--- src/rtl/ex_operand_stage_if.sv ---
// rtl/ex_operand_stage_if.sv - decode, forwarding and ALU-side signal bundle for ex_operand_stage
interface ex_operand_stage_if #(
    parameter int XLEN = 32
);
    logic            flush_i;
    logic            valid_i;
    logic            ready_o;
    logic [XLEN-1:0] pc_i;
    logic [4:0]      rs1_addr_i;
    logic [4:0]      rs2_addr_i;
    logic [XLEN-1:0] rs1_data_i;
    logic [XLEN-1:0] rs2_data_i;
    logic [XLEN-1:0] imm_i;
    logic            op1_pc_i;
    logic            op2_imm_i;
    logic            shamt_i;
    logic [7:0]      opcode_i;
    logic            alu_op_i;
    logic [4:0]      rd_addr_i;
    logic            ex_we_i;
    logic [4:0]      ex_rd_i;
    logic [XLEN-1:0] ex_data_i;
    logic            wb_we_i;
    logic [4:0]      wb_rd_i;
    logic [XLEN-1:0] wb_data_i;
    logic            valid_o;
    logic            ready_i;
    logic [XLEN-1:0] op1_o;
    logic [XLEN-1:0] op2_o;
    logic [7:0]      opcode_o;
    logic            alu_op_o;
    logic [4:0]      rd_addr_o;

    modport slave (
        input  flush_i, valid_i, pc_i, rs1_addr_i, rs2_addr_i, rs1_data_i, rs2_data_i,
        input  imm_i, op1_pc_i, op2_imm_i, shamt_i, opcode_i, alu_op_i, rd_addr_i,
        input  ex_we_i, ex_rd_i, ex_data_i, wb_we_i, wb_rd_i, wb_data_i, ready_i,
        output ready_o, valid_o, op1_o, op2_o, opcode_o, alu_op_o, rd_addr_o
    );

    modport master (
        output flush_i, valid_i, pc_i, rs1_addr_i, rs2_addr_i, rs1_data_i, rs2_data_i,
        output imm_i, op1_pc_i, op2_imm_i, shamt_i, opcode_i, alu_op_i, rd_addr_i,
        output ex_we_i, ex_rd_i, ex_data_i, wb_we_i, wb_rd_i, wb_data_i, ready_i,
        input  ready_o, valid_o, op1_o, op2_o, opcode_o, alu_op_o, rd_addr_o
    );
endinterface

--- src/rtl/ex_operand_stage.sv ---
// rtl/ex_operand_stage.sv - operand forwarding/select stage with two-entry skid buffer ahead of the ALU
module ex_operand_stage #(
    parameter int XLEN = 32
) (
    input  logic               clk_i,
    input  logic               rst_ni,
    ex_operand_stage_if.slave  bus
);
    typedef enum logic [1:0] {S_EMPTY, S_FULL1, S_FULL2} state_t;

    typedef struct packed {
        logic [XLEN-1:0] op1;
        logic [XLEN-1:0] op2;
        logic [7:0]      opcode;
        logic            alu_op;
        logic [4:0]      rd_addr;
    } entry_t;

    state_t          state_q, state_d;
    entry_t          main_q, skid_q, in_entry;
    logic            valid_q, ready_q;
    logic            in_xfer, out_xfer;
    logic            load_main_in, load_main_skid, load_skid;
    logic [XLEN-1:0] rs1_res, rs2_res, op2_sel;

    // EX beats WB; register 0 never forwards and always reads as zero
    always_comb begin
        rs1_res = bus.rs1_data_i;
        if (bus.rs1_addr_i == 5'd0)
            rs1_res = '0;
        else if (bus.ex_we_i && bus.ex_rd_i == bus.rs1_addr_i)
            rs1_res = bus.ex_data_i;
        else if (bus.wb_we_i && bus.wb_rd_i == bus.rs1_addr_i)
            rs1_res = bus.wb_data_i;

        rs2_res = bus.rs2_data_i;
        if (bus.rs2_addr_i == 5'd0)
            rs2_res = '0;
        else if (bus.ex_we_i && bus.ex_rd_i == bus.rs2_addr_i)
            rs2_res = bus.ex_data_i;
        else if (bus.wb_we_i && bus.wb_rd_i == bus.rs2_addr_i)
            rs2_res = bus.wb_data_i;
    end

    always_comb begin
        op2_sel          = bus.op2_imm_i ? bus.imm_i : rs2_res;
        in_entry         = '0;
        in_entry.op1     = bus.op1_pc_i ? bus.pc_i : rs1_res;
        in_entry.op2     = bus.shamt_i ? {{(XLEN-5){1'b0}}, op2_sel[4:0]} : op2_sel;
        in_entry.opcode  = bus.opcode_i;
        in_entry.alu_op  = bus.alu_op_i;
        in_entry.rd_addr = bus.rd_addr_i;
    end

    assign in_xfer  = bus.valid_i && ready_q;
    assign out_xfer = valid_q && bus.ready_i;

    always_comb begin
        state_d        = state_q;
        load_main_in   = 1'b0;
        load_main_skid = 1'b0;
        load_skid      = 1'b0;
        if (bus.flush_i) begin
            state_d = S_EMPTY;
        end else begin
            case (state_q)
                S_EMPTY: begin
                    if (in_xfer) begin
                        state_d      = S_FULL1;
                        load_main_in = 1'b1;
                    end
                end
                S_FULL1: begin
                    if (in_xfer && out_xfer) begin
                        load_main_in = 1'b1;
                    end else if (in_xfer) begin
                        state_d   = S_FULL2;
                        load_skid = 1'b1;
                    end else if (out_xfer) begin
                        state_d = S_EMPTY;
                    end
                end
                S_FULL2: begin
                    if (out_xfer) begin
                        state_d        = S_FULL1;
                        load_main_skid = 1'b1;
                    end
                end
                default: state_d = S_EMPTY;
            endcase
        end
    end

    // valid/ready are flopped from the next state so neither output has a path from ready_i
    always_ff @(posedge clk_i or negedge rst_ni) begin
        if (!rst_ni) begin
            state_q <= S_EMPTY;
            valid_q <= 1'b0;
            ready_q <= 1'b1;
        end else begin
            state_q <= state_d;
            valid_q <= (state_d != S_EMPTY);
            ready_q <= (state_d != S_FULL2);
        end
    end

    always_ff @(posedge clk_i or negedge rst_ni) begin
        if (!rst_ni) begin
            main_q <= '0;
            skid_q <= '0;
        end else begin
            if (load_main_in)
                main_q <= in_entry;
            else if (load_main_skid)
                main_q <= skid_q;
            if (load_skid)
                skid_q <= in_entry;
        end
    end

    assign bus.valid_o   = valid_q;
    assign bus.ready_o   = ready_q;
    assign bus.op1_o     = main_q.op1;
    assign bus.op2_o     = main_q.op2;
    assign bus.opcode_o  = main_q.opcode;
    assign bus.alu_op_o  = main_q.alu_op;
    assign bus.rd_addr_o = main_q.rd_addr;
endmodule

--- src/flat_wrapper.sv ---
// flat-port wrapper written by rule: the top's interface ports become plain ports
module ex_operand_stage_flat 
#(
    parameter int XLEN = 32
)
  (clk_i, rst_ni, bus_flush_i, bus_valid_i, bus_pc_i, bus_rs1_addr_i, bus_rs2_addr_i, bus_rs1_data_i, bus_rs2_data_i, bus_imm_i, bus_op1_pc_i, bus_op2_imm_i, bus_shamt_i, bus_opcode_i, bus_alu_op_i, bus_rd_addr_i, bus_ex_we_i, bus_ex_rd_i, bus_ex_data_i, bus_wb_we_i, bus_wb_rd_i, bus_wb_data_i, bus_ready_i, bus_ready_o, bus_valid_o, bus_op1_o, bus_op2_o, bus_opcode_o, bus_alu_op_o, bus_rd_addr_o);
  ex_operand_stage_if #(.XLEN(XLEN)) bus_i ();
  input  logic clk_i;
  input  logic rst_ni;
  input wire logic [$bits(bus_i.flush_i)-1:0] bus_flush_i;
  input wire logic [$bits(bus_i.valid_i)-1:0] bus_valid_i;
  input wire logic [$bits(bus_i.pc_i)-1:0] bus_pc_i;
  input wire logic [$bits(bus_i.rs1_addr_i)-1:0] bus_rs1_addr_i;
  input wire logic [$bits(bus_i.rs2_addr_i)-1:0] bus_rs2_addr_i;
  input wire logic [$bits(bus_i.rs1_data_i)-1:0] bus_rs1_data_i;
  input wire logic [$bits(bus_i.rs2_data_i)-1:0] bus_rs2_data_i;
  input wire logic [$bits(bus_i.imm_i)-1:0] bus_imm_i;
  input wire logic [$bits(bus_i.op1_pc_i)-1:0] bus_op1_pc_i;
  input wire logic [$bits(bus_i.op2_imm_i)-1:0] bus_op2_imm_i;
  input wire logic [$bits(bus_i.shamt_i)-1:0] bus_shamt_i;
  input wire logic [$bits(bus_i.opcode_i)-1:0] bus_opcode_i;
  input wire logic [$bits(bus_i.alu_op_i)-1:0] bus_alu_op_i;
  input wire logic [$bits(bus_i.rd_addr_i)-1:0] bus_rd_addr_i;
  input wire logic [$bits(bus_i.ex_we_i)-1:0] bus_ex_we_i;
  input wire logic [$bits(bus_i.ex_rd_i)-1:0] bus_ex_rd_i;
  input wire logic [$bits(bus_i.ex_data_i)-1:0] bus_ex_data_i;
  input wire logic [$bits(bus_i.wb_we_i)-1:0] bus_wb_we_i;
  input wire logic [$bits(bus_i.wb_rd_i)-1:0] bus_wb_rd_i;
  input wire logic [$bits(bus_i.wb_data_i)-1:0] bus_wb_data_i;
  input wire logic [$bits(bus_i.ready_i)-1:0] bus_ready_i;
  output wire logic [$bits(bus_i.ready_o)-1:0] bus_ready_o;
  output wire logic [$bits(bus_i.valid_o)-1:0] bus_valid_o;
  output wire logic [$bits(bus_i.op1_o)-1:0] bus_op1_o;
  output wire logic [$bits(bus_i.op2_o)-1:0] bus_op2_o;
  output wire logic [$bits(bus_i.opcode_o)-1:0] bus_opcode_o;
  output wire logic [$bits(bus_i.alu_op_o)-1:0] bus_alu_op_o;
  output wire logic [$bits(bus_i.rd_addr_o)-1:0] bus_rd_addr_o;
  assign bus_i.flush_i = bus_flush_i;
  assign bus_i.valid_i = bus_valid_i;
  assign bus_i.pc_i = bus_pc_i;
  assign bus_i.rs1_addr_i = bus_rs1_addr_i;
  assign bus_i.rs2_addr_i = bus_rs2_addr_i;
  assign bus_i.rs1_data_i = bus_rs1_data_i;
  assign bus_i.rs2_data_i = bus_rs2_data_i;
  assign bus_i.imm_i = bus_imm_i;
  assign bus_i.op1_pc_i = bus_op1_pc_i;
  assign bus_i.op2_imm_i = bus_op2_imm_i;
  assign bus_i.shamt_i = bus_shamt_i;
  assign bus_i.opcode_i = bus_opcode_i;
  assign bus_i.alu_op_i = bus_alu_op_i;
  assign bus_i.rd_addr_i = bus_rd_addr_i;
  assign bus_i.ex_we_i = bus_ex_we_i;
  assign bus_i.ex_rd_i = bus_ex_rd_i;
  assign bus_i.ex_data_i = bus_ex_data_i;
  assign bus_i.wb_we_i = bus_wb_we_i;
  assign bus_i.wb_rd_i = bus_wb_rd_i;
  assign bus_i.wb_data_i = bus_wb_data_i;
  assign bus_i.ready_i = bus_ready_i;
  assign bus_ready_o = bus_i.ready_o;
  assign bus_valid_o = bus_i.valid_o;
  assign bus_op1_o = bus_i.op1_o;
  assign bus_op2_o = bus_i.op2_o;
  assign bus_opcode_o = bus_i.opcode_o;
  assign bus_alu_op_o = bus_i.alu_op_o;
  assign bus_rd_addr_o = bus_i.rd_addr_o;
  ex_operand_stage #(.XLEN(XLEN)) u_core (.clk_i(clk_i), .rst_ni(rst_ni), .bus(bus_i));
endmodule
--- config.mk ---
export PLATFORM = asap7
export DESIGN_NAME = ex_operand_stage_flat
export DESIGN_NICKNAME = d
export VERILOG_FILES = /design/src/rtl/ex_operand_stage_if.sv /design/src/rtl/ex_operand_stage.sv /design/src/flat_wrapper.sv
export SDC_FILE = /design/constraint.sdc
export NUM_CORES = 1
export LEC_CHECK = 0
export BUFFER_PORTS_ARGS = -buffer_cell BUFx3_ASAP7_75t_R
export CORE_MARGIN = 0.5
export CORE_UTILIZATION = 56
export CORNER = WC
export CTS_CLUSTER_DIAMETER = 25
export DETAILED_ROUTE_END_ITERATION = 6
export PLACE_DENSITY = 0.83
export SLEW_MARGIN = 20
export SYNTH_ARGS = -nofsm -noshare
export SYNTH_HDL_FRONTEND = slang
export SYNTH_SLANG_ARGS = --single-unit
--- constraint.sdc ---
# times in ps, capacitances in fF
create_clock -name clk_i -period 470 [get_ports clk_i]
set_input_delay 94 -clock clk_i [delete_from_list [all_inputs] [get_ports clk_i]]
set_output_delay 94 -clock clk_i [all_outputs]
set_load 2 [all_outputs]
==> results of run 1 <==
[metal layers]
layer  share of wire (%)  vias up
M1                     -     5427
M7                     0        -
M6                 0.019        0
M5                   5.1        4
M3                    48     1875
M4                    18      291
M2                    29     8243
[final cells by class]
cell class,instances,area [µm²]
timing repair buffer,407,37.1
inverter,164,7.20
sequential,160,60.7
fill,1555,86.3
clock inverter,13,2.51
multi-input combinational,823,94.3
clock buffer,19,3.51
tie,160,7.00
tap,128,3.73
[state kept, by name, indices dropped and copies added (netlist names)]
| signal | flops |
|---|---|
| u_core.bus.op2_o | 32 |
| u_core.bus.valid_o | 1 |
| u_core.skid_q | 78 |
| u_core.state_q | 2 |
| u_core.bus.op1_o | 32 |
| u_core.bus.opcode_o | 8 |
| u_core.bus.rd_addr_o | 5 |
| u_core.bus.ready_o | 1 |
| u_core.bus.alu_op_o | 1 |
[synth_stat cells, drive strengths merged, types with 3 or more instances]
cell	n	area share [%]
AND2	7	0.35
AO21	61	3.1
DFFASRHQN	160	35
AND3	185	9.4
AND5	8	0.54
AOI221	3	0.35
AND4	5	0.30
XNOR2	15	1.4
OR4	42	2.5
NOR2	14	0.71
OA31	64	8.1
OR5	33	2.2
NAND2	88	4.5
OA211	16	1.1
OR3	11	0.56
XOR2	7	0.65
AOI21	9	0.61
BUF	130	6.0
OAI21	16	1.1
OA21	126	7.5
INV	164	4.2
AO221	107	9.2
[through the flow]
step / util, % / hold slack (ps) / power [mW] / instances / setup WS (ps)
final: 71.4 / 14.3 / 1.36 / 1874 / 14.6
after global placement: 69.0 / 102 / 1.07 / 1825 / 13.6
after detailed placement: 69.0 / 102 / 1.08 / 1825 / 10.9
after CTS: 71.4 / 10.2 / 1.36 / 1872 / 12.9
after global routing: 71.4 / 7.32 / 1.40 / 1874 / 3.60
after floorplan: - / 51.2 / 0.902 / 1437 / 40.3
[timing repair]
item,in CTS,in global routing
setup buffers,0,1
hold endpoints to repair,63,4
hold buffers,15,1
setup endpoints to repair,0,2
gates resized for setup,0,1
[tightest hold or removal path: stages]
cell	delay (ps)
BUFx3	22
AND3x1	21
AO221x1	31
[where the power goes]
part | total, mW | switching (mW) | internal (mW)
sequential | 0.527 | 0.0676 | 0.459
combinational | 0.558 | 0.257 | 0.299
clock | 0.277 | 0.140 | 0.137
[cells by family after synthesis]
group / count (synthesis) / share of synthesized area (%)
DFF: 160 / 35.2
xor gates and xnor gates: 22 / 2.04
and+or+nand+nor: 395 / 21.3
other: 1 / 0.0254
AOI/OAI and AO/OA: 406 / 31.3
buffers and inverters: 294 / 10.2
[how the worst min path moves through the flow]
| stage | start | to | slack [ps] | cells past startpoint |
|---|---|---|---|---|
| floorplan | rst_ni | u_core.bus.ready_o$_DFF_PN1_ | 51 | 0 |
| detailed placement | u_core.skid_q[0]$_DFFE_PN0P_ | u_core.skid_q[0]$_DFFE_PN0P_ | 102 | 2 |
| CTS | rst_ni | u_core.skid_q[60]$_DFFE_PN0P_ | 10 | 2 |
| global route | bus_imm_i[20] | u_core.bus.op2_o[20]$_DFFE_PN0P_ | 7 | 3 |
| finish | bus_imm_i[12] | u_core.skid_q[26]$_DFFE_PN0P_ | 14 | 3 |
| global placement | u_core.skid_q[5]$_DFFE_PN0P_ | u_core.skid_q[5]$_DFFE_PN0P_ | 102 | 2 |
[cells in the final DEF (no fill, tap or decap), types with 17 or more instances in the layout]
| cell | count |
|---|---|
| OR4x1 | 41 |
| AO21x1 | 61 |
| BUFx3 | 325 |
| OA31x2 | 64 |
| BUFx6f | 32 |
| BUFx2 | 45 |
| INVx1 | 162 |
| AND3x1 | 185 |
| OA21x2 | 126 |
| OR5x1 | 31 |
| AO221x1 | 90 |
| TIEHIx1 | 160 |
| NAND2x1 | 88 |
| DFFASRHQNx1 | 160 |
| AO221x2 | 17 |
==> flow_summary.yaml, run 1 <==
run_status:
  status: "complete, no violations"
clock_tree:
  clk_path_buf_depth: 2
  clock_sinks: 160
  cts_root_buffer: "BUFx4"
  cts_made_buffers: 17
  path_clk_slew_ps: 28
  cts_tree: "done"
  clk_latency_ps: 128
  htree_levels: 4
routing:
  drc: 0
  wirelength_um: 5140
  vias: 15800
  via_per_inst: 8.45
  drt_iter0_drc: 640
  first_pass_iters: 4
  wirelength_m2_um: 1500
  ant_nets: 0
  wl_m3_um: 2450
  wl_m4_um: 929
  wl_per_cell_um: 2.74
place:
  routabilityCongestion: 0.596
  io_buffers: 315
  dpl.hpwl_um: 3820
  placed_area_um2: 209
logic_synthesis:
  yosys_register_bits: 160
  async_flop_share_pct: 100
  ys.warnings.count: 1
  netlist_area_um2: 173
  ys_seq_area_share_pct: 35.2
  synth_ff_type: "DFFASRHQNx1"
  synth_cells: 1278
  ys_types: 36
  syn_area_per_cell_um2: 0.135
grt:
  grt_max_degree: 86
  overflow: 0
  grt_usage_pct: 17.8
  use_m3_pct: 35.1
  grt_busiest_layer: "M2"
  grt_use_m2_pct: 40.3
  grt_pass1_wl_um: 7610
  use_m4_pct: 6.76
  first_global_vias: 14100
worst_setup_path:
  crit_path_end: "u_core.bus.op2_o[29]$_DFFE_PN0P_"
  worstPathArrival_ps: 552
  crit_path_end_kind: "flip-flop"
  cp_num_buf_inv: 4
  crit_type: "flip-flop to flip-flop"
  cp-startpoint: "u_core.bus.ready_o$_DFF_PN1_"
  cp.required_ps: 566
  cp_common_cell: "BUFx6f"
  cp_slowest_cell: "DFFASRHQNx1"
  worstRegToRegCells: 8
  crit_cells: 8
  critPathTopFamily: "buffers and inverters"
  cp_max_fo: 34
  rrSetupSlack_ps: 15
  path_cells: "INVx2 -> AND4x1 -> BUFx6f -> NAND2x1 -> BUFx6f -> BUFx2 -> OAI21x1 -> AO21x1"
  cp_slowest_stage_delay_ps: 102
  timing.rr.end: "u_core.bus.op2_o[29]$_DFFE_PN0P_"
  startpoint_type: "flip-flop"
  timing.rr.start: "u_core.bus.ready_o$_DFF_PN1_"
sta:
  max_slew_margin_pct: 24.8
  setup_viol: 0
  layout_min_cycle_time_ps: 455
  rsz0062_at_grt: "false"
  finalSetupTns_ps: 0
  fmax_mhz: 2200
  final_max_slew_viol_count: 0
  fin_skew_ps: 7.96
  final-hold-violation-count: 0
  worstMarginPinSlew_ps: 241
  fin_crit_sh_pct: 96.9
floorplan:
  dieArea_um2: 344
  die_x_um: 18.6
  die_height_um: 18.6
  core_area_um2: 302
  initial_core_util_pct: 57.1
  num_io_pins: 316
  row_count: 64
cells_and_area:
  area_growth_syn_to_layout_pct: 25.2
  fin_area_um2: 216
  antenna_cells: 0
  layout.nets: 1969
  drive_gt1_share_pct: 40.1
pwr:
  pwr_density_cell_mw_per_mm2: 6300
  ir_drop_v: 0.00238
  leakagePower_nw: 2230
min_path:
  worst_hold_path_type: "input port to flip-flop"
flow_run:
  cap_violations: 0
Power figures use the tool's default switching activity.
==> run 2, diff against run 1 <==
--- a/config.mk
+++ b/config.mk
@@ -6,11 +6,11 @@
 export NUM_CORES = 1
 export LEC_CHECK = 0
 export BUFFER_PORTS_ARGS = -buffer_cell BUFx3_ASAP7_75t_R
-export CORE_MARGIN = 0.5
 export CORE_UTILIZATION = 56
 export CORNER = WC
 export CTS_CLUSTER_DIAMETER = 25
 export DETAILED_ROUTE_END_ITERATION = 6
+export GPL_TIMING_DRIVEN = 0
 export PLACE_DENSITY = 0.83
 export SLEW_MARGIN = 20
 export SYNTH_ARGS = -nofsm -noshare
==> run 2 against run 1 <==
  * Worst hold slack lost 0.73 ps
  * Clock power grew 7.6%
  * Sequential power is essentially flat
==> flow_summary.yaml, run 2 (synthesis gave the netlist of run 1 again) <==
run_status:
  status: "complete, no violations"
worst_setup_path:
  crit_path_end_kind: "flip-flop"
  cp_max_fo: 10
  crit_type: "flip-flop to flip-flop"
  startpoint_type: "flip-flop"
  cp.required_ps: 564
  worstPathArrival_ps: 554
floorplan:
  dieArea_um2: 382
  core_area_um2: 302
  initial_core_util_pct: 57.1
  die_x_um: 19.6
  die_height_um: 19.6
  row_count: 64
  num_io_pins: 316
clock_tree:
  path_clk_slew_ps: 25
  clk_path_buf_depth: 2
  cts_root_buffer: "BUFx4"
  clk_latency_ps: 128
  htree_levels: 4
  clock_sinks: 160
  cts_tree: "done"
  cts_made_buffers: 17
routing:
  wl_m3_um: 2610
  wl_per_cell_um: 2.90
  wl_m4_um: 1080
  ant_nets: 0
  via_per_inst: 8.43
  wirelength_m2_um: 1600
  vias: 16300
  drc: 0
  first_pass_iters: 4
  wirelength_um: 5600
  top_layer: "M6"
  drt_iter0_drc: 684
min_path:
  worst_hold_path_type: "input port to asynchronous set/reset pin"
pwr:
  p_switching_mw: 0.465
  seq_power_share_pct: 37.9
  pwr_density_cell_mw_per_mm2: 6340
  p_comb_share_pct: 40.7
  sw_frac_of_total_pct: 33.5
  p_total_mw: 1.39
  pwr-share-clk_pct: 21.4
  p_int_mw: 0.923
  ir_drop_v: 0.00247
  leakagePower_nw: 2290
cells_and_area:
  stdcell_count: 1931
  area_growth_syn_to_layout_pct: 27.1
  largest-register: "u_core.skid_q"
  layout.nets: 2026
  largest_reg_flops: 78
  final_common_cell: "BUFx3"
  antenna_cells: 0
  drive_gt1_share_pct: 42.3
  fin_area_um2: 219
  final_util_pct: 72.6
  mostFrequentLayoutCells: "BUFx3 (351), AND3x1 (183), INVx1 (162)"
sta:
  setup_viol: 0
  fin_crit_sh_pct: 97.8
  fmax_mhz: 2180
  fin_skew_ps: 8.11
  final_max_slew_viol_count: 0
  holdWs_ps: 13.6
  rsz0062_at_grt: "true"
  max_slew_margin_pct: 33.4
  final-hold-violation-count: 0
  layout_min_cycle_time_ps: 459
  worstMarginPinSlew_ps: 213
place:
  routabilityCongestion: 0.630
  dpl.hpwl_um: 4390
  placed_area_um2: 212
  dp.cells: 1881
  io_buffers: 314
grt:
  grt_usage_pct: 17.2
  grt_max_degree: 57
  first_global_vias: 14400
  overflow: 0
  grt_pass1_wl_um: 8120
flow_run:
  cap_violations: 0
[run 2: area by class of cell]
| class | count | area, µm² |
|---|---|---|
| plain buffers | 129 | 10.6 |
| clock buffers | 22 | 4.36 |
| clock inverters | 10 | 1.47 |
| fillers | 1615 | 83.0 |
| inverters | 164 | 7.20 |
| multi-input cells | 823 | 94.5 |
| flip-flops and latches | 160 | 60.7 |
| well taps | 128 | 3.73 |
| tie cells | 160 | 7.00 |
| repair buffers | 335 | 29.8 |
[run 2: per-stage QoR]
stage / worst slack [ps] / TNS, ps
2_1_floorplan: 40.3 / 0
3_5_place_dp: -55.0 / -2109
4_1_cts: -1.62 / -6.16
3_3_place_gp: -85.2 / -1785
5_1_grt: 0.429 / 0
6_report: 10.6 / 0
[run 2: worst paths after layout]
check,from,endpoint,slack (ps),cells after the start
max,u_core.state_q[1]$_DFF_PN0_,u_core.bus.op2_o[11]$_DFFE_PN0P_,11,6
min,rst_ni,u_core.skid_q[72]$_DFFE_PN0P_,14,3
max reg2reg,u_core.state_q[1]$_DFF_PN0_,u_core.bus.op2_o[11]$_DFFE_PN0P_,11,6
min reg2reg,u_core.skid_q[8]$_DFFE_PN0P_,u_core.skid_q[8]$_DFFE_PN0P_,103,2
max in group asynchronous,rst_ni,u_core.bus.ready_o$_DFF_PN1_,233,5
min in group clk_i,bus_imm_i[25],u_core.bus.op2_o[25]$_DFFE_PN0P_,17,3
[run 2: timing repair]
item | CTS | global route
pin swaps | 0 | 0
setup buffers | 1 | 1
hold endpoints to repair | 69 | 0
hold buffers | 17 | 0
gates cloned | 0 | 0
resized for setup | 10 | 13
setup endpoints to repair | 103 | 73
[run 2: per-layer routing]
metal	vias to the layer above	GRT usage, %
M7	-	0
M6	0	0
M5	8	6.06
M4	294	6.52
M3	1958	33.6
M2	8478	38.4
M1	5542	-
[run 2: critical path, cell delays in order (launching register included)]
cell and delay [ps]:
DFFASRHQNx1 121, NOR2x2 46, AND4x1 61, BUFx3 50, BUFx3 57, OA21x2 43, AO221x2 40
[run 2: power by group through the flow]
| stage | combinational, mW | clock (mW) | sequential [mW] |
|---|---|---|---|
| after global routing | 0.586 | 0.306 | 0.532 |
| after detailed placement | 0.554 | 0 | 0.532 |
| after floorplan | 0.377 | 0 | 0.524 |
| after CTS | 0.560 | 0.296 | 0.526 |
| after global placement | 0.545 | 0 | 0.531 |
| final | 0.566 | 0.298 | 0.526 |
==> run 3, diff against run 2 <==
--- a/config.mk
+++ b/config.mk
@@ -6,12 +6,14 @@
 export NUM_CORES = 1
 export LEC_CHECK = 0
 export BUFFER_PORTS_ARGS = -buffer_cell BUFx3_ASAP7_75t_R
-export CORE_UTILIZATION = 56
+export CORE_UTILIZATION = 57
 export CORNER = WC
+export CTS_BUF_LIST = BUFx2_ASAP7_75t_R BUFx4_ASAP7_75t_R BUFx8_ASAP7_75t_R
 export CTS_CLUSTER_DIAMETER = 25
 export DETAILED_ROUTE_END_ITERATION = 6
 export GPL_TIMING_DRIVEN = 0
-export PLACE_DENSITY = 0.83
+export PLACE_DENSITY = 0.84
+export RECOVER_POWER = 25
 export SLEW_MARGIN = 20
 export SYNTH_ARGS = -nofsm -noshare
 export SYNTH_HDL_FRONTEND = slang
==> run 3 against run 2 <==
  * The flow now finishes with violations (slew limit, setup timing)
  * Worst hold slack gained 12 ps
  * Utilization is 0.052 points lower
  * Sequential share of layout area is 0.28 points higher
  * Via count is 0.59% lower
  * Final cell count is 0.16% lower
  * Clock power shrank 23%
  * Register-to-register slack lost 11 ps
  * Combinational power barely moved
  * Setup slack lost 11 ps
  * Clock skew up 0.29 ps
==> flow_summary.yaml, run 3 (synthesis gave the netlist of run 1 again) <==
pwr:
  p_int_mw: 0.871
  sw_frac_of_total_pct: 33.7
  pwr-share-clk_pct: 17.3
  seq_power_share_pct: 40.0
  p_comb_share_pct: 42.7
  p_switching_mw: 0.444
  p_total_mw: 1.32
  ir_drop_v: 0.00216
  leakagePower_nw: 2240
  pwr_density_cell_mw_per_mm2: 6070
routing:
  first_pass_iters: 5
  ant_nets: 0
  wirelength_um: 5460
  vias: 16200
  drc: 0
  via_per_inst: 8.39
  drt_iter0_drc: 658
  wl_per_cell_um: 2.83
worst_setup_path:
  cp.required_ps: 558
  crit_path_end_kind: "flip-flop"
  startpoint_type: "flip-flop"
  crit_type: "flip-flop to flip-flop"
  worstPathArrival_ps: 558
  cp_max_fo: 10
clock_tree:
  clock_sinks: 160
  clk_path_buf_depth: 2
  clk_latency_ps: 119
  cts_tree: "done"
  path_clk_slew_ps: 28
  cts_root_buffer: "BUFx4"
  cts_setup_buffers: 0
  htree_levels: 4
  cts_made_buffers: 17
floorplan:
  die_x_um: 19.4
  row_count: 64
  num_io_pins: 316
  initial_core_util_pct: 57.6
  dieArea_um2: 376
  die_height_um: 19.4
  core_area_um2: 300
grt:
  overflow: 0
  use_m4_pct: 6.53
  first_global_vias: 14000
  grt_usage_pct: 17.1
  grt_max_degree: 68
  grt_busiest_layer: "M2"
  grt_use_m2_pct: 38.7
  grt_pass1_wl_um: 7970
  use_m3_pct: 33.2
place:
  dpl.hpwl_um: 4370
  placed_area_um2: 212
  routabilityCongestion: 0.624
  io_buffers: 314
cells_and_area:
  area_growth_syn_to_layout_pct: 25.9
  layout.nets: 2025
  largest_reg_flops: 78
  mostFrequentLayoutCells: "BUFx3 (352), AND3x1 (183), INVx1 (162)"
  fillers: 1556
  largest-register: "u_core.skid_q"
  final_common_cell: "BUFx3"
  drive_gt1_share_pct: 42.2
  antenna_cells: 0
  fin_area_um2: 217
sta:
  worstMarginPinSlew_ps: 394
  setup_viol: 3
  max_slew_margin_pct: -23.3
  final_max_slew_viol_count: 55
  layout_min_cycle_time_ps: 471
  holdWs_ps: 25.6
  final-hold-violation-count: 0
  finalSetupTns_ps: -1.69
  layout_setup_ws_ps: -0.606
  fmax_mhz: 2120
  rsz0062_at_grt: "true"
  fin_skew_ps: 8.39
  fin_crit_sh_pct: 100
min_path:
  worst_hold_path_type: "input port to flip-flop"
flow_run:
  cap_violations: 0
run_status:
  status: "finished with violations"
  violations: "slew limit, setup timing"
[run 3: cell types whose count changed in the layout (fill, tap and decap cells not counted)]
cell,delta
BUFx10,-21
BUFx8,+16
BUFx2,+4
INVx3,+3
INVx2,+2
INVx4,-2
BUFx24,-1
BUFx3,+1
BUFx4f,-1
CKINVDCx5p33,-1
INVx5,-1
INVx6,-1
INVx8,-1
[run 3: final cells by class]
type                            count  area (µm²)  share of cell area [%]
Clock buffer                       21        3.30                    1.52
Tap cell                          128        3.73                    1.72
Tie cell                          160        7.00                    3.22
Buffer                            130        10.6                    4.89
Timing Repair Buffer              333        29.2                    13.4
Clock inverter                      9       0.948                   0.436
Multi-Input combinational cell    823        94.5                    43.5
Inverter                          164        7.20                    3.32
Sequential cell                   160        60.7                    27.9
[run 3: path summary, 6_finish.rpt]
check,slack [ps],startpoint,cells after the start,endpoint
worst max-delay path,-0.6,u_core.state_q[1]$_DFF_PN0_,6,u_core.bus.op1_o[16]$_DFFE_PN0P_
worst min-delay path,26,bus_pc_i[20],3,u_core.bus.op1_o[20]$_DFFE_PN0P_
worst max register to register,-0.6,u_core.state_q[1]$_DFF_PN0_,6,u_core.bus.op1_o[16]$_DFFE_PN0P_
worst min register to register,102,u_core.skid_q[8]$_DFFE_PN0P_,2,u_core.skid_q[8]$_DFFE_PN0P_
max in group asynchronous,118,rst_ni,4,u_core.bus.op1_o[14]$_DFFE_PN0P_
min in group asynchronous,66,rst_ni,3,u_core.bus.op2_o[26]$_DFFE_PN0P_
[run 3: power by group through the flow]
stage                     Clock (mW)  Sequential (mW)  Combinational, mW
after global routing           0.236            0.533              0.583
after floorplan                    0            0.524              0.377
after global placement             0            0.531              0.544
final                          0.228            0.527              0.563
after CTS                      0.227            0.526              0.557
after detailed placement           0            0.533              0.552
[run 3: through the flow]
stage	util, %	instances	setup WS, ps
after floorplan	-	1437	40.3
after global placement	70.3	1879	-46.8
after detailed placement	70.7	1881	-51.4
after CTS	72.4	1918	2.28
after global routing	72.5	1928	-1.56
final	72.5	1928	-0.606
[run 3: timing repair]
action | in CTS | in global routing
endpoints found under the hold margin | 43 | 10
setup endpoints to repair | 102 | 53
hold buffers | 7 | 10
gates resized for setup | 10 | 11
pin swaps | 0 | 1
[run 3: metal layers]
layer / share of wire, % / wire length, µm
M2: 29 / 1560
M3: 46 / 2540
M4: 20 / 1080
M5: 5.0 / 275
M6: 0.055 / 3
M7: 0 / 0
[run 3: critical path: stages, from the launching register on]
cell and delay, ps:
DFFASRHQNx1 124, NOR2x2 45, AND4x1 61, BUFx3 53
BUFx2 62, OA21x2 44, AO221x1 39
